File: src/rtl/lcd_dma_pkg.sv
// lcd_dma_pkg: shared states, AXI constants and defaults for the LCD framebuffer DMA
package lcd_dma_pkg;
   typedef enum logic [1:0] {IDLE, START, ADDR, DATA} state_t;
   localparam logic [2:0] ARSIZE_4B = 3'b010;
   localparam logic [1:0] ARBURST_INCR = 2'b01;
   localparam int DEF_FRAME_WORDS = 192000;
   localparam int DEF_BURST_LEN = 16;
endpackage

File: src/rtl/lcd_framebuffer_burst_reader.sv
// lcd_framebuffer_burst_reader: AXI3 burst reader filling the LCD line FIFO; optional rlast checker via LCD_DMA_RLAST_CHECK_EN
module lcd_framebuffer_burst_reader
   import lcd_dma_pkg::*;
#(
   parameter int FRAME_WORDS = DEF_FRAME_WORDS,
   parameter int BURST_LEN = DEF_BURST_LEN,
   parameter int FIFO_AW = 9
) (
   input  logic              CLK,
   input  logic              RESET,
   input  logic              FRAME_START,
   input  logic [29:0]       BUFFER_START_ADDRESS,
   input  logic [FIFO_AW:0]  FIFO_FREE,
   output logic              FIFO_FLUSH,
   output logic              FIFO_WR_EN,
   output logic [31:0]       FIFO_WR_DATA,
   output logic [31:0]       m00_axi_araddr,
   output logic [3:0]        m00_axi_arlen,
   output logic [2:0]        m00_axi_arsize,
   output logic [1:0]        m00_axi_arburst,
   output logic              m00_axi_arvalid,
   input  logic              m00_axi_arready,
   input  logic [31:0]       m00_axi_rdata,
   input  logic              m00_axi_rvalid,
   input  logic              m00_axi_rlast,
   output logic              m00_axi_rready,
   output logic              BUSY,
   output logic              FRAME_DONE,
   output logic              DMA_ERROR
);
   localparam int WCW = $clog2(FRAME_WORDS + 1);
   localparam logic [4:0] LAST_BEAT = 5'(BURST_LEN - 1);
   localparam logic [FIFO_AW:0] NEED_FREE = (FIFO_AW + 1)'(BURST_LEN + 1);
   state_t state_q, state_d;
   logic [29:0] base_q, base_d;
   logic [WCW-1:0] word_cnt_q, word_cnt_d;
   logic [4:0] beat_cnt_q, beat_cnt_d;
   logic arvalid_q, arvalid_d, restart_q, restart_d, done_q, done_d;
   logic beat, last_beat, frame_end;
   assign beat = (state_q == DATA) & m00_axi_rvalid;
   assign last_beat = beat & (beat_cnt_q == LAST_BEAT);
   assign frame_end = (word_cnt_q + WCW'(BURST_LEN)) == WCW'(FRAME_WORDS);
   // State and datapath registers
   always_ff @(posedge CLK) begin
      if (RESET) begin
         state_q    <= IDLE;
         base_q     <= '0;
         word_cnt_q <= '0;
         beat_cnt_q <= '0;
         arvalid_q  <= 1'b0;
         restart_q  <= 1'b0;
         done_q     <= 1'b0;
      end else begin
         state_q    <= state_d;
         base_q     <= base_d;
         word_cnt_q <= word_cnt_d;
         beat_cnt_q <= beat_cnt_d;
         arvalid_q  <= arvalid_d;
         restart_q  <= restart_d;
         done_q     <= done_d;
      end
   end
   // Next state: one burst in flight, restart drains the current burst before re-entering START
   always_comb begin
      state_d    = state_q;
      base_d     = base_q;
      word_cnt_d = word_cnt_q;
      beat_cnt_d = beat_cnt_q;
      arvalid_d  = arvalid_q;
      restart_d  = restart_q | ((state_q != IDLE) & FRAME_START);
      done_d     = 1'b0;
      case (state_q)
         IDLE: state_d = FRAME_START ? START : IDLE;
         START: begin
            base_d     = {BUFFER_START_ADDRESS[29:4], 4'b0};
            word_cnt_d = '0;
            beat_cnt_d = '0;
            restart_d  = 1'b0;
            state_d    = ADDR;
         end
         ADDR: begin
            if (arvalid_q) begin
               arvalid_d = ~m00_axi_arready;
               state_d   = m00_axi_arready ? DATA : ADDR;
            end else if (restart_q | FRAME_START) begin
               state_d = START;
            end else begin
               arvalid_d = FIFO_FREE >= NEED_FREE;
            end
         end
         default: begin
            if (beat) beat_cnt_d = beat_cnt_q + 5'd1;
            if (last_beat) begin
               beat_cnt_d = '0;
               word_cnt_d = word_cnt_q + WCW'(BURST_LEN);
               done_d     = frame_end & ~restart_q;
               state_d    = (restart_q | FRAME_START) ? START : (frame_end ? IDLE : ADDR);
            end
         end
      endcase
   end
   // Outputs decoded from state and registered handshake flags
   always_comb begin
      FIFO_FLUSH      = state_q == START;
      BUSY            = state_q != IDLE;
      m00_axi_rready  = state_q == DATA;
      m00_axi_arvalid = arvalid_q;
      m00_axi_araddr  = arvalid_q ? {base_q + 30'(word_cnt_q), 2'b00} : 32'd0;
      m00_axi_arlen   = 4'(BURST_LEN - 1);
      m00_axi_arsize  = ARSIZE_4B;
      m00_axi_arburst = ARBURST_INCR;
      FIFO_WR_EN      = beat & ~restart_q;
      FIFO_WR_DATA    = (beat & ~restart_q) ? m00_axi_rdata : 32'd0;
      FRAME_DONE      = done_q;
   end
`ifdef LCD_DMA_RLAST_CHECK_EN
   logic err_q, err_d;
   logic unused_addr;
   assign unused_addr = ^BUFFER_START_ADDRESS[3:0];
   // Sticky error when rlast disagrees with the internal beat count; cleared on START
   always_comb err_d = (state_q == START) ? 1'b0 : err_q | (beat & (m00_axi_rlast != (beat_cnt_q == LAST_BEAT)));
   // Error flag register
   always_ff @(posedge CLK) err_q <= RESET ? 1'b0 : err_d;
   assign DMA_ERROR = err_q;
`else
   logic unused_in;
   assign unused_in = ^{BUFFER_START_ADDRESS[3:0], m00_axi_rlast};
   assign DMA_ERROR = 1'b0;
`endif
endmodule
File: config.mk
export PLATFORM = asap7
export DESIGN_NAME = lcd_framebuffer_burst_reader
export DESIGN_NICKNAME = d
export VERILOG_FILES = /design/src/rtl/lcd_dma_pkg.sv /design/src/rtl/lcd_framebuffer_burst_reader.sv
export SDC_FILE = /design/constraint.sdc
export NUM_CORES = 1
export LEC_CHECK = 0
export BUFFER_PORTS_ARGS = -buffer_cell BUFx2_ASAP7_75t_R
export CORE_UTILIZATION = 52
export CORNER = WC
export CTS_CLUSTER_DIAMETER = 10
export DETAILED_ROUTE_END_ITERATION = 7
export PLACE_DENSITY = 0.83
export SLEW_MARGIN = 20
export SYNTH_ARGS = -nofsm -noshare
export SYNTH_HDL_FRONTEND = slang
export SYNTH_SLANG_ARGS = --single-unit
export TNS_END_PERCENT = 30
File: constraint.sdc
# times in ps, capacitances in fF
create_clock -name CLK -period 800 [get_ports CLK]
set_clock_uncertainty 10 [all_clocks]
set_input_delay 240 -clock CLK [delete_from_list [all_inputs] [get_ports CLK]]
set_output_delay 240 -clock CLK [all_outputs]
set_load 2 [all_outputs]
==> run metrics, run 1 <==
WS Path Type=register to primary output; cts hold-fix bufs=0; reg2reg end=word_cnt_q[17]; Vias=4488; io pins=158; WL M3=553 µm; CTS Buffer Depth=2; Reg2Reg Depth=8; DRC=0; outcome=finished with violations; Psw=0.0365 mW; Period Utilization, post-route=112%; Post-Syn Area=56.6 µm²; CTS root buf=BUFx2; CP max FO=7; Worst setup SP type=register; largest area contributor in the netlist=DFFHQNx1; grt ovf=0; drt pass-1 iters=4; DRT iter0 DRCs=107; Ant. Diodes=0; Flop pwr share=52.9%; Area Growth Syn to Fin=21.2%; Routed wire per std cell=1.73 µm; final WL=1.19 mm; RSZ-0062 raised after global routing=true; share of cells above drive strength 1=60.7%; fin. max-slew vios=0; Synth async-reset ratio=0%; CTS tree=built; commonest register cell after synthesis=DFFHQNx1; clock power share=21.8%; CORE AREA=106 µm²; final setup margin=-92.8 ps; worst-margin pin slew=206 ps; Worst-Skew Late Latency=90 ps; Worst-path clk slew=73 ps; CP endpoint kind=primary output; post-route minimum period=893 ps; DR vias/cell=6.54; post-synthesis sequential area ratio=25.8%; Final Hold Viols=0; CTS buffer count=5; Die X=12.4 µm; DRT antenna net count=0; nets=688; R2R setup slack=179 ps; maximum clock frequency=1120 MHz; M4 WL=136 µm; Leak=1040 nW; maxcap violations=0; Synth cell types=36; number of synthesis warnings=1; first-pass GRT wire length=1.93 mm; gp weighted congestion=0.552; post-synth top area share=25.8%; Logic pwr share=25.4%; IO buf count=136; hold crit path type=register to register; worst vdd ir=0.886 mV; Final Power=0.125 mW; Initial Utilization=53.2%; row cnt=38; top post-synthesis cells by area=DFFHQNx1 (26%), AND2x2 (9.6%), BUFx2 (8.9%); routed length on M2=411 µm; Worst Hold Depth=1; Die Ht=12.4 µm; headroom to the max-slew limit=35.5%; failing checks=setup timing; Reg2Reg Launch Point=word_cnt_q[6]; clock sinks=50; Final Instance Area=68.6 µm²; Hold EP=FRAME_DONE; full die area=155 µm²; Avg Cell Area, Syn=0.118 µm²; worst hold start=restart_q; final setup fails=17; Int Power=0.0870 mW; Critical Path AT=643 ps; H-tree levels=2; switching share of power=29.3%; pin count of the biggest net entering global routing=48; synthesized instance count=480; placed wire-length estimate=964 µm; GRT Overall Usage=9.36%; Cell Area, Placed=66.5 µm²; Yosys reg bits=50; number of global-route vias before repair=4523; power per cell area=1820 mW/mm²; critical path required time=550 ps
==> placed cells by master, fill, tap and decap left out, types with 10 or more instances in the layout <==
master and instances:
BUFx3 12, DFFHQNx1 50, AND3x1 14, INVx1 22, BUFx2 166, TIELOx1 10, XOR2x2 18, OR3x1 28
OA211x2 37, XNOR2x2 17, OR2x2 17, NAND2x1 45, OR4x1 11, AND2x2 61, AO21x1 17
==> worst max-delay path, stage by stage (launching register included) <==
cell and delay, ps:
DFFHQNx1 114, OA211x2 58, OR3x1 52, OA211x2 56
OR5x1 85, AO21x1 50, BUFx6f 37, OR3x1 44
AND3x1 26, BUFx3 30
==> per-layer routing <==
metal	GRT usage [%]	part of all wire, %	vias to the layer above
M1	-	-	1812
M2	18.9	35	2295
M3	18.6	47	287
M4	4.55	11	94
M5	3.81	7.3	0
M6	0	0	0
M7	0	0	-
==> state kept, by name, summed over array words and instances (netlist names) <==
name             flops
state_q              2
FRAME_DONE           1
beat_cnt_q           5
word_cnt_q          14
restart_q            1
m00_axi_arvalid      1
base_q              26
==> through the flow <==
stage	TNS [ps]	std cells	setup slack, ps	hold slack, ps	utilization (%)
2_1_floorplan	0	494	12.2	85.0	-
3_3_place_gp	0	667	5.08	93.5	62.3
3_5_place_dp	0	669	2.43	93.2	62.5
4_1_cts	-1152	683	-96.5	91.8	64.2
5_1_grt	-1480	686	-115	94.9	64.4
6_report	-1091	686	-92.8	92.2	64.4
==> synth_stat cells, types with 11 or more instances <==
cell,instances
DFFHQNx1,50
XOR2x2,18
AO21x1,18
BUFx2,69
AND2x2,62
INVx1,22
NAND2x1,45
OR3x1,28
OR4x1,11
OA211x2,37
AND3x1,14
XNOR2x2,17
OR2x2,17
==> power by group through the flow <==
stage | combinational (mW) | clock (mW) | sequential, mW
6_report | 0.0316 | 0.0271 | 0.0659
5_1_grt | 0.0332 | 0.0288 | 0.0662
4_1_cts | 0.0313 | 0.0272 | 0.0658
3_5_place_dp | 0.0305 | 0 | 0.0683
3_3_place_gp | 0.0299 | 0 | 0.0683
2_1_floorplan | 0.0250 | 0 | 0.0684
==> logic make-up (layout without fill, tap and decap cells) <==
logic type | count (synthesis) | count (layout) | share of synthesized area [%]
AOI/OAI and AO/OA | 91 | 91 | 18.5
xor gates and xnor gates | 37 | 37 | 10.5
adders and majority gates | 10 | 10 | 2.45
buffers and inverters | 97 | 213 | 11.9
DFF | 50 | 50 | 25.8
other | 2 | 16 | 0.155
and+or+nand+nor | 193 | 193 | 30.7
==> timing repair <==
item | in CTS | in global routing
setup buffers | 6 | 3
endpoints found under the setup margin | 18 | 19
pin swaps | 20 | 13
resized for setup | 26 | 1
==> how the worst max path moves through the flow <==
| stage | startpoint | end | slack, ps |
|---|---|---|---|
| 2_1_floorplan | word_cnt_q[8] | m00_axi_araddr[23] | 12 |
| 3_3_place_gp | word_cnt_q[4] | m00_axi_araddr[31] | 5 |
| 3_5_place_dp | word_cnt_q[4] | m00_axi_araddr[31] | 2 |
| 4_1_cts | word_cnt_q[4] | m00_axi_araddr[31] | -97 |
| 5_1_grt | word_cnt_q[4] | m00_axi_araddr[31] | -115 |
| 6_report | word_cnt_q[6] | m00_axi_araddr[27] | -93 |
==> area by class of cell <==
type	count	area, µm²
Tie cell	16	0.700
Tap cell	76	2.22
Inverter	22	0.962
Multi-Input combinational cell	331	35.3
Sequential cell	50	14.6
Clock buffer	6	0.481
Timing Repair Buffer	183	14.2
Fill cell	589	37.8
Clock inverter	2	0.146
(Power assumes the default switching activity.)
==> run 2, diff against run 1 <==
- CORE_UTILIZATION: 52 -> 55
- PLACE_DENSITY: 0.83 -> 0.87
- SKIP_CTS_REPAIR_TIMING: default -> 1
- TNS_END_PERCENT: 30 -> 10
- clock period: 800 -> 1140 ps (I/O delays scaled with it)
==> run 2 against run 1 <==
Net effect:
- worst setup slack better by 160 ps
- power down 31%
- sequential power fell by 28%
- combinational power shrank 37%
- via count fell by 2.5%
- sequential share of layout area is 1.3 points higher
- the run now ends clean
- highest routed layer unchanged
- final area shrank 5.8%
- flip-flop and latch count unchanged
- global-route usage grew 0.50 points
==> run metrics, run 2 (synthesized netlist as in run 1, its figures left out) <==
outcome=complete, no violations; post-layout util=64.0% (-0.43 points); CP max FO=10 (+3); Regs by FF count=base_q (26), word_cnt_q (14), beat_cnt_q (5); DRT iter0 DRCs=83 (-22%); io pins=158 (unchanged); maximum clock frequency=935 MHz; full die area=147 µm² (-4.6%); CTS tree=built; GRT Overall Usage=9.86% (+0.50 points); Initial Utilization=56.1% (+2.9 points); drt pass-1 iters=3 (-1); Flop pwr share=55.0% (+2.1 points); nets=646 (-6.1%); Area Growth Syn to Fin=14.2%; switching share of power=29.9% (+0.61 points); Post-Layout Cell Count=642 (-6.4%); Reg2Reg Launch Point=word_cnt_q[7]; clock power share=21.7% (about the same); CTS Buffer Depth=2 (unchanged); H-tree levels=2 (unchanged); pre-CTS WS=178 ps (+176 ps); Int Power=0.0593 mW (-32%); Leak=928 nW (-10%); final setup fails=0 (-17); Worst path max stage delay=125 ps (+11 ps); Logic pwr share=23.2% (-2.2 points); DRC=0 (unchanged); grt ovf=0 (unchanged); Psw=0.0257 mW (-30%); Routed wire per std cell=1.89 µm (+8.8%); fillcell total=548 (-7.0%); final WL=1.21 mm (+1.9%); Final Hold Viols=0 (unchanged); Critical Path Start=word_cnt_q[8]; CP dominant cell by count=OR4x1; setup tns final=0 ps (+1091 ps); worst-margin pin slew=213 ps (+7.05 ps); ordered list of cells on the worst path=XNOR2x2, OR4x1, OA211x2, OR5x1, AO21x1, OR4x1, NAND2x2, BUFx2; maxcap violations=0 (unchanged); hold crit path type=register to register; placed wire-length estimate=992 µm (+2.9%); DRT antenna net count=0 (unchanged); IO buf count=136 (unchanged); critical path required time=788 ps (+238 ps); fin. max-slew vios=0 (unchanged); Largest register FFs=26 (unchanged); worst setup path endpoint=m00_axi_araddr[23]; clock sinks=50 (unchanged); slowest cell on the critical path=DFFHQNx1; number of global-route vias before repair=4275 (-5.5%); DR vias/cell=6.82 (+4.2%); reg2reg end=word_cnt_q[17]; Reg2Reg Depth=7 (-1); final setup margin=70.8 ps (+164 ps); Worst setup SP type=register; CP endpoint kind=primary output; Period Utilization, post-route=93.8%; Die Ht=12.1 µm (-2.3%); WS Path Type=register to primary output; commonest non-fill, non-tap cell in the layout=BUFx2; Worst-path clk slew=74 ps (about the same); post-route minimum period=1069 ps; CTS buffer count=5 (unchanged); pin count of the biggest net entering global routing=48 (unchanged); worst vdd ir=0.618 mV (-30%); RSZ-0062 raised after global routing=false; power per cell area=1330 mW/mm² (-27%); Worst-Skew Late Latency=89 ps (about the same); Vias=4378 (-2.5%); Critical Path AT=717 ps (+74 ps); CORE AREA=101 µm² (-5.2%); headroom to the max-slew limit=33.3% (-2.2 points); Final Power=0.0859 mW (-31%); Ant. Diodes=0 (unchanged); CTS root buf=BUFx2; Most flops, register=base_q; share of cells above drive strength 1=57.6% (-3.1 points); gp weighted congestion=0.758 (+37%); first-pass GRT wire length=1.95 mm (+1.1%); placed cells=634 (-5.2%); Die X=12.1 µm (-2.3%); R2R setup slack=541 ps (+362 ps); row cnt=37 (-2.6%); most frequent cells in the layout=BUFx2 (143), AND2x2 (62), DFFHQNx1 (50), NAND2x1 (45), OA211x2 (37)
## run 2: worst min path at each step
stage | cells past startpoint | start | to
floorplan | 1 | restart_q | FRAME_DONE
detailed placement | 1 | restart_q | FRAME_DONE
finish | 1 | restart_q | FRAME_DONE
global placement | 1 | restart_q | FRAME_DONE
CTS | 1 | restart_q | FRAME_DONE
global route | 1 | restart_q | FRAME_DONE
## run 2: routing by layer
layer | wire, µm | up-vias | global-route usage, % | part of all wire (%)
M1 | - | 1729 | - | -
M6 | 0 | 0 | 0 | 0
M7 | 0 | - | 0 | 0
M5 | 104 | 0 | 4.36 | 8.6
M4 | 133 | 120 | 3.22 | 11
M3 | 560 | 305 | 19.8 | 46
M2 | 412 | 2224 | 20.9 | 34
## run 2: power by group through the flow
stage / sequential, mW / clock [mW] / combinational, mW
final: 0.0473 / 0.0187 / 0.0200
after global routing: 0.0476 / 0.0199 / 0.0210
after CTS: 0.0473 / 0.0189 / 0.0199
after detailed placement: 0.0489 / 0 / 0.0198
after global placement: 0.0488 / 0 / 0.0195
after floorplan: 0.0480 / 0 / 0.0178
## run 2: cell type report
| class | instances | area, µm² | area share [%] |
|---|---|---|---|
| clock buffers | 5 | 0.365 | 0.564 |
| tie cells | 16 | 0.700 | 1.08 |
| repair buffers | 141 | 10.4 | 16.1 |
| clock inverters | 3 | 0.248 | 0.384 |
| flip-flops and latches | 50 | 14.6 | 22.6 |
| well taps | 74 | 2.16 | 3.34 |
| inverters | 22 | 0.962 | 1.49 |
| multi-input cells | 331 | 35.2 | 54.5 |
## run 2: worst max-delay path: cells and delay by family (launching register included)
family                 cells  cell delay, ps
AND/OR/NAND/NOR            4             251
flip-flops                 1             125
XOR/XNOR                   1              78
AO/OA/AOI/OAI              2             138
buffers and inverters      1              34
## run 2: metrics by stage
step / hold slack, ps / cell area [µm²]
after floorplan: 85.0 / 57.2
after global placement: 89.3 / 63.7
after detailed placement: 93.4 / 64.0
after CTS: 91.7 / 64.6
after global routing: 95.8 / 64.6
final: 92.0 / 64.6
